### config.mk
export PLATFORM = ihp-sg13g2
export DESIGN_NAME = fifo_wr_arbiter_flat
export DESIGN_NICKNAME = d
export VERILOG_FILES = /design/src/rtl/fifo_wr_arbiter_if.sv /design/src/rtl/fifo_wr_arbiter.sv /design/src/flat_wrapper.sv
export SDC_FILE = /design/constraint.sdc
export NUM_CORES = 1
export LEC_CHECK = 0
export ABC_AREA = 1
export BUFFER_PORTS_ARGS = -buffer_cell sg13g2_buf_2
export CAP_MARGIN = 20
export CELL_PAD_IN_SITES_DETAIL_PLACEMENT = 1
export CELL_PAD_IN_SITES_GLOBAL_PLACEMENT = 1
export CORE_MARGIN = 20
export CORE_UTILIZATION = 35
export CTS_BUF_LIST = sg13g2_buf_16
export CTS_CLUSTER_SIZE = 8
export DETAILED_ROUTE_END_ITERATION = 12
export HOLD_SLACK_MARGIN = 0.1
export MAX_ROUTING_LAYER = Metal4
export PLACE_DENSITY = 0.88
export SLEW_MARGIN = 20
export SYNTH_ARGS = -nofsm -noshare
export SYNTH_HDL_FRONTEND = slang
export SYNTH_SLANG_ARGS = --single-unit
### constraint.sdc
create_clock -name clk -period 1.2 [get_ports clk]
set_input_delay 0.18 -clock clk [delete_from_list [all_inputs] [get_ports clk]]
set_output_delay 0.18 -clock clk [all_outputs]
set_load 0.05 [all_outputs]
### src/rtl/fifo_wr_arbiter_if.sv
// Producer/FIFO write-side bundle for fifo_wr_arbiter.
// The master modport is the arbiter; the slave modport is the producers/FIFO side.
interface fifo_wr_arbiter_if #(
    parameter int unsigned NREQ = 4,
    parameter int unsigned M    = 4
);
    localparam int unsigned OW = (NREQ > 1) ? $clog2(NREQ) : 1;

    logic [NREQ-1:0]   req;
    logic [NREQ*M-1:0] req_data;
    logic              fifo_full;
    logic [NREQ-1:0]   gnt;
    logic              fifo_we;
    logic [M-1:0]      fifo_wd;
    logic              busy;
    logic [OW-1:0]     owner;

    modport master (
        input  req, req_data, fifo_full,
        output gnt, fifo_we, fifo_wd, busy, owner
    );

    modport slave (
        output req, req_data, fifo_full,
        input  gnt, fifo_we, fifo_wd, busy, owner
    );
endinterface

### src/rtl/fifo_wr_arbiter.sv
// Round-robin arbiter sharing one FIFO write port among NREQ producers.
// A grant lasts up to BURST words; each exit through IDLE costs one arbitration cycle.
module fifo_wr_arbiter #(
    parameter int unsigned NREQ  = 4,
    parameter int unsigned M     = 4,
    parameter int unsigned BURST = 4
) (
    input  logic               clk,
    input  logic               reset_n,
    fifo_wr_arbiter_if.master  arb_io
);
    localparam int unsigned OW = (NREQ > 1) ? $clog2(NREQ) : 1;
    localparam int unsigned BW = $clog2(BURST + 1);

    typedef enum logic {
        ST_IDLE  = 1'b0,
        ST_BURST = 1'b1
    } state_e;

    state_e          state_q, state_d;
    logic [OW-1:0]   owner_q, owner_d;
    logic [OW-1:0]   last_q,  last_d;
    logic [BW-1:0]   beat_q,  beat_d;

    logic [NREQ-1:0] gnt_c;
    logic [OW-1:0]   pick_c;
    logic            found_c;
    logic [OW-1:0]   cand_c;
    int unsigned     idx_c;
    logic [M-1:0]    slice_c [NREQ];

    for (genvar i = 0; i < NREQ; i++) begin : g_slice
        assign slice_c[i] = arb_io.req_data[i*M +: M];
    end

    always_ff @(posedge clk) begin
        if (!reset_n) begin
            state_q <= ST_IDLE;
            owner_q <= '0;
            last_q  <= OW'(NREQ - 1);
            beat_q  <= '0;
        end else begin
            state_q <= state_d;
            owner_q <= owner_d;
            last_q  <= last_d;
            beat_q  <= beat_d;
        end
    end

    always_comb begin
        state_d = state_q;
        owner_d = owner_q;
        last_d  = last_q;
        beat_d  = beat_q;
        gnt_c   = '0;
        pick_c  = '0;
        found_c = 1'b0;
        cand_c  = '0;
        idx_c   = 0;

        // First requester after the previous owner, wrapping modulo NREQ
        for (int unsigned k = 1; k <= NREQ; k++) begin
            idx_c  = (32'(last_q) + k) % NREQ;
            cand_c = OW'(idx_c);
            if (!found_c && arb_io.req[cand_c]) begin
                found_c = 1'b1;
                pick_c  = cand_c;
            end
        end

        case (state_q)
            ST_IDLE: begin
                if (found_c && !arb_io.fifo_full) begin
                    state_d = ST_BURST;
                    owner_d = pick_c;
                    last_d  = pick_c;
                    beat_d  = '0;
                end
            end
            ST_BURST: begin
                if (arb_io.req[owner_q] && !arb_io.fifo_full) begin
                    gnt_c[owner_q] = 1'b1;
                end
                if (|gnt_c) begin
                    beat_d = beat_q + BW'(1);
                end
                if (!arb_io.req[owner_q] || ((|gnt_c) && (beat_q == BW'(BURST - 1)))) begin
                    state_d = ST_IDLE;
                    beat_d  = '0;
                end
            end
            default: state_d = ST_IDLE;
        endcase

        // A word granted during reset must not reach the FIFO
        if (!reset_n) begin
            gnt_c = '0;
        end
    end

    assign arb_io.gnt     = gnt_c;
    assign arb_io.fifo_we = |gnt_c;
    assign arb_io.fifo_wd = slice_c[owner_q];
    assign arb_io.busy    = (state_q == ST_BURST);
    assign arb_io.owner   = owner_q;

endmodule

### src/flat_wrapper.sv
// flat-port wrapper written by rule: the top's interface ports become plain ports
module fifo_wr_arbiter_flat 
#(
    parameter int unsigned NREQ  = 4,
    parameter int unsigned M     = 4,
    parameter int unsigned BURST = 4
)
  (clk, reset_n, arb_io_req, arb_io_req_data, arb_io_fifo_full, arb_io_gnt, arb_io_fifo_we, arb_io_fifo_wd, arb_io_busy, arb_io_owner);
  fifo_wr_arbiter_if #(.NREQ(NREQ), .M(M)) arb_io_i ();
  input  logic clk;
  input  logic reset_n;
  input wire logic [$bits(arb_io_i.req)-1:0] arb_io_req;
  input wire logic [$bits(arb_io_i.req_data)-1:0] arb_io_req_data;
  input wire logic [$bits(arb_io_i.fifo_full)-1:0] arb_io_fifo_full;
  output wire logic [$bits(arb_io_i.gnt)-1:0] arb_io_gnt;
  output wire logic [$bits(arb_io_i.fifo_we)-1:0] arb_io_fifo_we;
  output wire logic [$bits(arb_io_i.fifo_wd)-1:0] arb_io_fifo_wd;
  output wire logic [$bits(arb_io_i.busy)-1:0] arb_io_busy;
  output wire logic [$bits(arb_io_i.owner)-1:0] arb_io_owner;
  assign arb_io_i.req = arb_io_req;
  assign arb_io_i.req_data = arb_io_req_data;
  assign arb_io_i.fifo_full = arb_io_fifo_full;
  assign arb_io_gnt = arb_io_i.gnt;
  assign arb_io_fifo_we = arb_io_i.fifo_we;
  assign arb_io_fifo_wd = arb_io_i.fifo_wd;
  assign arb_io_busy = arb_io_i.busy;
  assign arb_io_owner = arb_io_i.owner;
  fifo_wr_arbiter #(.NREQ(NREQ), .M(M), .BURST(BURST)) u_core (.clk(clk), .reset_n(reset_n), .arb_io(arb_io_i));
endmodule
==> qor.txt, run 1 <==
Net Sw Frac: 33.2%
Tcrit/Tclk final: 108%
Clock share of power: 32.2%
Flop pwr share: 29.3%
Tmin final: 1300 ps
Failing checks: negative setup slack
RD Place Congestion: 0.694
Commonest cells after routing, fill and taps aside: 30 x nand2_1, 30 x buf_2, 22 x buf_1, 13 x nand2_2
Area of the core: 3570 um2
Routed Antenna Nets: 0
Wl on Metal2: 2.75 mm
CP arrival: 1120 ps
LEAKAGE: 76.3 nW
CP Cell Sequence: nand2_2 -> o21ai_1 -> buf_1 -> nor2_2 -> nor3_2 -> inv_2 -> nor2_2 -> buf_8
Crit path largest cell delay: 220 ps
Status: finished with violations
Initial DRC Count: 85
Die area: 10600 um2
Post-Route WL: 5.33 mm
Row cnt: 15
Highest routed layer: Metal4
Insertion delay to the later sink of the worst-skew pair: 120 ps
Post-Place Cells: 174
Max Slew Vio Count: 0
H-tree depth reported by CTS: 1
DR vias/cell: 5.97
First-pass DRT Iterations: 4
CP max stage cell: dfrbpq_2
Worst path bufs/invs: 3
Peak VDD IR: 8350 uV
Largest net degree at the start of global routing: 9
CTS tree: done
HPWL Detailed: 3.48 mm
Flops & latches, synth: 8
Hold Fails Final Rpt: 0
GR Overflow Total: 0
Combinational power share: 38.4%
Worst-path fanout max: 6
Port bufs: 34
# IOs: 35
Final setup margin: -99.5 ps
Worst EP required: 1020 ps
Internal power: 0.970 mW
Num CTS Buffers: 3
DR DRC count: 0
Clock Skew: 0.612 ps
Critical path launch point type: register
WL Metal3: 2.21 mm
Share of cells above drive strength 1: 36.3%
Register area share after synthesis: 28.2%
Wire length on Metal4: 380 um
Mapped cell area: 1390 um2
Max-fanout violation count: 0
Ant diodes: 0
Fmax: 770 MHz
Crit. End Element: output pin
Synthesized area per cell: 11.0 um2
P per Cell Area: 668 nW/um2
Reg clk slew, reported paths: 20 ps
Slew @ Worst Pin: 163 ps
Final Instance Count excl. Fillers: 193
Vias in the first global route: 1076
RSZ-0062 raised after global routing: yes
Most used cell along the critical path: nor2_2
Die Height: 103 um
Final setup viols: 6
Unique masters post-synth: 23
Synth warnings: 1
N_taps: 0
Top delay family on crit path: simple AND/OR/NAND/NOR gates
First-pass GRT wire length: 6.83 mm
Initial Util: 39.0%
Psw: 0.483 mW
Tot GR Track Use: 8.11%
Die width: 103 um
Hold Crit Class: input port to register
Synthesized instance count: 127
Area Overhead vs Synth: 56.3%
Clock Tree Buf Depth: 2
Critical path class: register to output pin
Initial antenna violation count: 0
WL/cell: 27.6 um
Slew HR: 93.5%
Sink Count: 8
Detailed-route via count: 1152
Hold buffer count at CTS: 0
Root Driver: buf_16
Maximum capacitance violations: 0
Nets: 218
Place WS: 36.9 ps
==> power groups by stage <==
stage / Sequential (mW) / Combinational, mW / Clock [mW]
floorplan: 0.441 / 0.314 / 0
global placement: 0.424 / 0.446 / 0
detailed placement: 0.426 / 0.462 / 0
CTS: 0.421 / 0.495 / 0.473
global route: 0.430 / 0.608 / 0.483
finish: 0.426 / 0.559 / 0.469
==> state kept, by name, summed over array words and instances (netlist names) <==
signal / cells
u_core.beat_q: 3
u_core.arb_io.owner: 2
u_core.last_q: 2
u_core.arb_io.busy: 1
==> layout make-up <==
class / instances / area [um2]
timing repair buffer: 58 / 564
multi-input combinational: 103 / 943
sequential: 8 / 397
inverter: 13 / 76.2
clock buffer: 3 / 136
fill: 282 / 1390
tie: 8 / 58.1
==> routing by layer <==
layer	vias to the layer above	track usage (%)
Metal5	-	-
Metal4	0	0
Metal3	62	8.34
Metal2	556	15.9
Metal1	534	-
==> Yosys cell counts <==
| master | instances | area share [%] |
|---|---|---|
| nand2b_1 | 1 | 0.65 |
| nor3_1 | 1 | 0.65 |
| buf_4 | 1 | 1.0 |
| o21ai_1 | 6 | 3.9 |
| nor2b_1 | 8 | 5.2 |
| and2_1 | 2 | 1.3 |
| xor2_1 | 1 | 1.0 |
| buf_8 | 1 | 1.7 |
| nor3_2 | 1 | 1.2 |
| a22oi_1 | 4 | 3.1 |
| nand2_2 | 2 | 1.6 |
| nor2_2 | 3 | 2.3 |
| xnor2_1 | 1 | 1.0 |
| inv_1 | 12 | 4.7 |
| dfrbpq_1 | 8 | 28 |
| nor2b_2 | 2 | 1.8 |
| nand4_1 | 2 | 1.6 |
| nand2_1 | 41 | 21 |
| nor2_1 | 13 | 6.8 |
| a21oi_1 | 6 | 3.9 |
| tiehi | 1 | 0.52 |
| nand3_1 | 9 | 5.9 |
| inv_2 | 1 | 0.52 |
==> what timing repair did <==
| action | in CTS | in global routing |
|---|---|---|
| pin swaps | 6 | 7 |
| endpoints found under the setup margin | 4 | 13 |
| hold endpoints to repair | 0 | 0 |
| setup buffers | 10 | 8 |
| resized for setup | 6 | 16 |
==> per-stage QoR <==
stage               power [mW]  setup TNS (ps)  hold WS, ps  utilization [%]  area [um2]
floorplan                0.755           -1040          253                -        1480
global placement         0.870               0          270             50.8        1810
detailed placement       0.888               0          273             50.8        1810
CTS                       1.39               0          244             57.6        2050
global route              1.52           -1350          253             61.0        2180
finish                    1.45            -386          249             61.0        2180
==> worst reg2reg max path: stages, from the launching register on <==
cell and delay [ps]:
dfrbpq_2 210, buf_2 120, xor2_1 110, nand2_1 100
nand3_1 140, nor2_1 110, nor2_1 70, nor2b_1 70
nor2b_1 50, nor2b_1 60
==> path summary, 6_finish.rpt <==
kind / cells after the start / from / slack, ps / end
setup / recovery: 8 / u_core.arb_io.owner[1]$_SDFFE_PN0P_ / -100 / arb_io_gnt[3]
hold / removal: 2 / reset_n / 250 / u_core.arb_io.owner[1]$_SDFFE_PN0P_
setup reg to reg: 9 / u_core.last_q[0]$_SDFFE_PN1P_ / 20 / u_core.arb_io.owner[1]$_SDFFE_PN0P_
hold reg to reg: 2 / u_core.beat_q[2]$_SDFFE_PN0P_ / 310 / u_core.beat_q[2]$_SDFFE_PN0P_
==> cells by family after synthesis <==
group	count (synthesis)	synth area share, %
AND/OR/NAND/NOR	85	50.3
other	1	0.522
buffers and inverters	15	7.95
flip-flops	8	28.2
AO/OA/AOI/OAI	16	10.9
XOR/XNOR	2	2.09
No activity file was read; power rests on OpenSTA's default activity.
==> run 2: changes to the inputs <==
--- a/config.mk
+++ b/config.mk
@@ -10,14 +10,14 @@
 export CAP_MARGIN = 20
 export CELL_PAD_IN_SITES_DETAIL_PLACEMENT = 1
 export CELL_PAD_IN_SITES_GLOBAL_PLACEMENT = 1
-export CORE_MARGIN = 20
-export CORE_UTILIZATION = 35
+export CORE_AREA = 20 20 83 86
 export CTS_BUF_LIST = sg13g2_buf_16
 export CTS_CLUSTER_SIZE = 8
 export DETAILED_ROUTE_END_ITERATION = 12
+export DIE_AREA = 0 0 103 106
 export HOLD_SLACK_MARGIN = 0.1
 export MAX_ROUTING_LAYER = Metal4
-export PLACE_DENSITY = 0.88
+export PLACE_DENSITY = 0.89
 export SLEW_MARGIN = 20
 export SYNTH_ARGS = -nofsm -noshare
 export SYNTH_HDL_FRONTEND = slang
==> constraint.sdc (replaced) <==
create_clock -name clk -period 1.5 [get_ports clk]
set_input_delay 0.225 -clock clk [delete_from_list [all_inputs] [get_ports clk]]
set_output_delay 0.225 -clock clk [all_outputs]
set_load 0.05 [all_outputs]
==> run 2 against run 1 <==
The run now ends clean. Register-to-register slack better by 230 ps. Combinational power fell by 33%. Cell area is 11% lower. Worst hold slack gained 25 ps. Non-clock buffer count down 17. Count of clock-buffer cells in the layout unchanged. Sequential cell count stayed put. Critical endpoint unchanged.
==> qor.txt, run 2 (synthesis gave the netlist of run 1 again) <==
HPWL Detailed: 3.31 mm
Reg clk slew, reported paths: 20 ps
Critical path launch point type: register
Clock Tree Buf Depth: 2
Largest net degree at the start of global routing: 7
Die width: 103 um
Initial antenna violation count: 0
Area Overhead vs Synth: 39.4%
Worst r2r src: u_core.last_q[0]$_SDFFE_PN1P_
First-pass GRT wire length: 6.47 mm
Ant diodes: 0
Slew @ Worst Pin: 154 ps
CTS tree: done
Final Instance Area: 1940 um2
Detailed-route via count: 974
Commonest non-fill, non-tap cell in the layout: nand2_1
DR vias/cell: 5.53
WL Metal3: 1.80 mm
Worst hold start: u_core.beat_q[2]$_SDFFE_PN0P_
First-pass DRT Iterations: 4
Maximum capacitance violations: 0
P per Cell Area: 557 nW/um2
GR Overflow Total: 0
Hold WS: 274 ps
Hold buffer count at CTS: 0
FF-to-FF path depth: 10
Die Height: 106 um
DR DRC count: 0
Initial DRC Count: 33
Max-fanout violation count: 0
# IOs: 35
Final setup viols: 0
Vias in the first global route: 976
Area of the core: 3770 um2
Fmax: 718 MHz
Status: finished clean
Share of cells above drive strength 1: 33.5%
Post-Place Cell Area: 1780 um2
RD Place Congestion: 0.717
Routed Antenna Nets: 0
Post-Route WL: 4.23 mm
Nets: 201
N_taps: 0
Worst EP required: 1270 ps
CP arrival: 1170 ps
Largest Register: u_core.beat_q
LEAKAGE: 104 nW
Crit. End Element: output pin
Slew HR: 93.9%
Tcrit/Tclk final: 92.9%
Wire length on Metal4: 145 um
Port bufs: 34
Worst R2R Setup Slack: 250 ps
Tot GR Track Use: 7.58%
Sink Count: 8
Initial Util: 36.9%
Die area: 10900 um2
Hold EP: u_core.beat_q[2]$_SDFFE_PN0P_
RSZ-0062 raised after global routing: no
Worst-path fanout max: 6
Quantity of gates resized following cts: 0
Max FFs per register: 3
Row cnt: 16
Critical path class: register to output pin
WL/cell: 24.0 um
# Post-CTS Setup Buffers: 0
Root Driver: buf_16
Hold Crit Depth: 2
Tmin final: 1390 ps
Hold Fails Final Rpt: 0
Hold Crit Class: register to register
Peak VDD IR: 4020 uV
Clock Skew: 0.629 ps
Overall Power: 1.08 mW
Num CTS Buffers: 3
Insertion delay to the later sink of the worst-skew pair: 120 ps
Wl on Metal2: 2.28 mm
R2R Path End: u_core.arb_io.owner[0]$_SDFFE_PN0P_
Max Slew Vio Count: 0
H-tree depth reported by CTS: 1
Commonest cells after routing, fill and taps aside: 37 x nand2_1, 35 x buf_2, 11 x inv_1, 11 x nor2_1, 9 x nand3_1
-- run 2: per-stage QoR --
step	util [%]	cells	setup TNS [ps]	worst slack (ps)
5_1_grt	51.4	176	0	21.2
3_5_place_dp	47.2	170	0	243
2_1_floorplan	-	134	-20.9	-7.79
6_report	51.4	176	0	107
3_3_place_gp	47.2	170	0	270
4_1_cts	50.8	173	0	13.1
-- run 2: cell type report --
cell class | instances | area [um2]
repair buffers | 41 | 361
multi-input cells | 103 | 914
flip-flops and latches | 8 | 396
clock buffers | 3 | 136
fillers | 309 | 1830
tie cells | 8 | 58.1
inverters | 13 | 74.4
-- run 2: layer usage --
layer / up-vias / global-route usage, % / part of all wire, %
Metal3: 24 / 7.67 / 43
Metal4: 0 / 0 / 3.4
Metal2: 449 / 15.0 / 54
Metal5: - / - / 0
Metal1: 501 / - / -
-- run 2: how the worst max path moves through the flow --
stage               cells past startpoint  slack (ps)                           startpoint       endpoint
finish                                  8         110  u_core.arb_io.owner[1]$_SDFFE_PN0P_  arb_io_gnt[3]
global route                            8          20  u_core.arb_io.owner[0]$_SDFFE_PN0P_  arb_io_gnt[3]
CTS                                     8          10  u_core.arb_io.owner[0]$_SDFFE_PN0P_  arb_io_gnt[3]
detailed placement                      8         240  u_core.arb_io.owner[0]$_SDFFE_PN0P_  arb_io_gnt[3]
global placement                        8         270  u_core.arb_io.owner[0]$_SDFFE_PN0P_  arb_io_gnt[3]
floorplan                               7          -8  u_core.arb_io.owner[0]$_SDFFE_PN0P_  arb_io_gnt[3]
-- run 2: power by group --
group / switching [mW] / internal [mW] / total, mW
sequential: 0.0231 / 0.316 / 0.340
clock: 0.0753 / 0.290 / 0.366
combinational: 0.238 / 0.137 / 0.376
total: 0.337 / 0.744 / 1.08
-- run 2: critical path, stage by stage, from the launching register on --
cell	delay, ps
dfrbpq_2	220
nor2b_2	190
nand2_2	80
nand2_2	60
nor2_2	60
nor3_2	140
inv_2	90
nor2_2	60
buf_2	150
==> run 3: changes to the inputs <==
--- a/config.mk
+++ b/config.mk
@@ -5,7 +5,6 @@
 export SDC_FILE = /design/constraint.sdc
 export NUM_CORES = 1
 export LEC_CHECK = 0
-export ABC_AREA = 1
 export BUFFER_PORTS_ARGS = -buffer_cell sg13g2_buf_2
 export CAP_MARGIN = 20
 export CELL_PAD_IN_SITES_DETAIL_PLACEMENT = 1
@@ -17,7 +16,7 @@
 export DIE_AREA = 0 0 103 106
 export HOLD_SLACK_MARGIN = 0.1
 export MAX_ROUTING_LAYER = Metal4
-export PLACE_DENSITY = 0.89
+export PLACE_DENSITY = 0.77
 export SLEW_MARGIN = 20
 export SYNTH_ARGS = -nofsm -noshare
 export SYNTH_HDL_FRONTEND = slang
==> run 3 against run 2 <==
Synthesized cell count decreased by 43%. Sequential power decreased by 8.5%. Utilization decreased by 8.7 points. Clock skew increased by 0.66 ps. Combinational power decreased by 61%. Critical path depth decreased by 3. Global-route usage decreased by 2.3 points.
==> qor.txt, run 3 <==
Status: finished clean
# Post-CTS Setup Buffers: 0
Sink Count: 8
Commonest cells after routing, fill and taps aside: 34 x buf_2, 10 x inv_1, 8 x tiehi, 7 x o21ai_1, 7 x dfrbpq_1
Num CTS Buffers: 3
CTS tree: done
Initial DRC Count: 34
Register area share after synthesis: 33.9%
Final setup viols: 0
Hold buffer count at CTS: 0
Port bufs: 34
Synthesized area per cell: 15.9 um2
Max FFs per register: 3
Routed Antenna Nets: 0
P per Cell Area: 515 nW/um2
Worst-path fanout max: 6
Largest net degree at the start of global routing: 9
Critical path class: register to output pin
LEAKAGE: 131 nW
Commonest non-fill, non-tap cell in the layout: buf_2
Post-Place Cells: 113
WL Metal3: 1.36 mm
Die width: 103 um
Ant diodes: 0
Fmax: 757 MHz
RD Place Congestion: 0.714
Hold Fails Final Rpt: 0
Root Driver: buf_16
Clock Tree Buf Depth: 2
Max-fanout violation count: 0
Mapped cell area: 1160 um2
Critical path launch point type: register
Share of cells above drive strength 1: 36.8%
Area Overhead vs Synth: 39.2%
Flops & latches, synth: 8
Tmin final: 1320 ps
RSZ-0062 raised after global routing: no
Place WS: 262 ps
Reg clk slew, reported paths: 20 ps
Detailed-route via count: 632
Final TNS setup: 0 ps
First-pass DRT Iterations: 4
Synth warnings: 1
Area of the core: 3770 um2
N_taps: 0
H-tree depth reported by CTS: 1
Slew HR: 91.1%
Unique masters post-synth: 25
Post-Route WL: 2.90 mm
GR Overflow Total: 0
Insertion delay to the later sink of the worst-skew pair: 120 ps
Die Height: 106 um
Post-synth top area cell: dfrbpq_1
HPWL Detailed: 2.52 mm
Nets: 141
Initial antenna violation count: 0
Initial Util: 30.7%
Yosys top cell area share: 33.9%
DR vias/cell: 5.40
Final Core Density: 42.7%
Synth cell count leaders: 9 x inv_1, 8 x dfrbpq_1, 7 x o21ai_1
Synthesized instance count: 73
Most frequent cell after synthesis: inv_1
First-pass GRT wire length: 4.41 mm
Crit. End Element: output pin
Final setup margin: 179 ps
FF-to-FF path depth: 4
Wl on Metal2: 1.52 mm
Row cnt: 16
Slew @ Worst Pin: 223 ps
Peak VDD IR: 10700 uV
Hold Crit Class: register to register
Final Instance Count excl. Fillers: 117
Hold Crit Depth: 2
Largest Register: u_core.beat_q
Clock Skew: 1.29 ps
Wire length on Metal4: 15 um
Dominant cells by area after synthesis: dfrbpq_1 34%, mux4_1 16%, o21ai_1 5.5%, inv_1 4.2%, a21oi_1 3.9%
WL/cell: 24.8 um
Filler Cells Inserted: 284
Vias in the first global route: 700
# IOs: 35
CP arrival: 1100 ps
Quantity of gates resized following cts: 0
Tcrit/Tclk final: 88.1%
Maximum capacitance violations: 0
Die area: 10900 um2
Max Slew Vio Count: 0
Tot GR Track Use: 5.29%
Worst EP required: 1270 ps
DR DRC count: 0
Top FF cell, synth: dfrbpq_1
-- run 3: path summary, 6_finish.rpt --
path / from / to / slack, ps
setup / recovery: u_core.arb_io.owner[1]$_SDFFE_PN0P_ / arb_io_gnt[0] / 180
hold / removal: u_core.beat_q[2]$_SDFFE_PN0P_ / u_core.beat_q[2]$_SDFFE_PN0P_ / 280
setup reg to reg: u_core.arb_io.owner[1]$_SDFFE_PN0P_ / u_core.beat_q[0]$_SDFFE_PN0P_ / 590
hold reg to reg: u_core.beat_q[2]$_SDFFE_PN0P_ / u_core.beat_q[2]$_SDFFE_PN0P_ / 280
-- run 3: power breakdown --
group          total [mW]  switching [mW]  internal, mW
sequential          0.311          0.0102         0.301
clock               0.371          0.0783         0.292
combinational       0.148          0.0846        0.0632
total               0.830           0.173         0.656
-- run 3: stage by stage --
| step | area [um2] | total power, mW | hold WS (ps) |
|---|---|---|---|
| 6_report | 1610 | 0.830 | 280 |
| 5_1_grt | 1610 | 0.860 | 308 |
| 4_1_cts | 1610 | 0.835 | 278 |
| 3_5_place_dp | 1470 | 0.462 | 272 |
| 3_3_place_gp | 1470 | 0.460 | 267 |
| 2_1_floorplan | 1220 | 0.418 | 256 |
-- run 3: cell type report --
cell class,instances,area [um2],area share [%]
Multi-Input combinational cell,51,639,39.6
Sequential cell,8,394,24.4
Timing Repair Buffer,36,323,20.0
Clock buffer,3,136,8.45
Tie cell,8,58.1,3.60
Inverter,10,56.2,3.49
Clock inverter,1,5.44,0.338
-- run 3: logic make-up (layout without fill, tap and decap cells) --
group	count (synthesis)	count (layout)	share of synthesized area [%]
flops	8	8	33.9
compound gates	18	18	15.8
mux	5	5	16.5
other cells	1	8	0.627
simple gates	28	28	22.9
buf+inv	13	50	10.3
-- run 3: worst max-delay path, stage by stage, from the launching register on --
cell	delay [ps]
dfrbpq_2	220
mux4_1	250
and4_2	210
inv_2	50
nor3_2	80
buf_2	160
-- run 3: layer usage --
layer   track usage (%)  share of wire [%]
Metal2             9.06                 53
Metal3             6.39                 47
Metal4                0               0.52
Metal5                -                  0
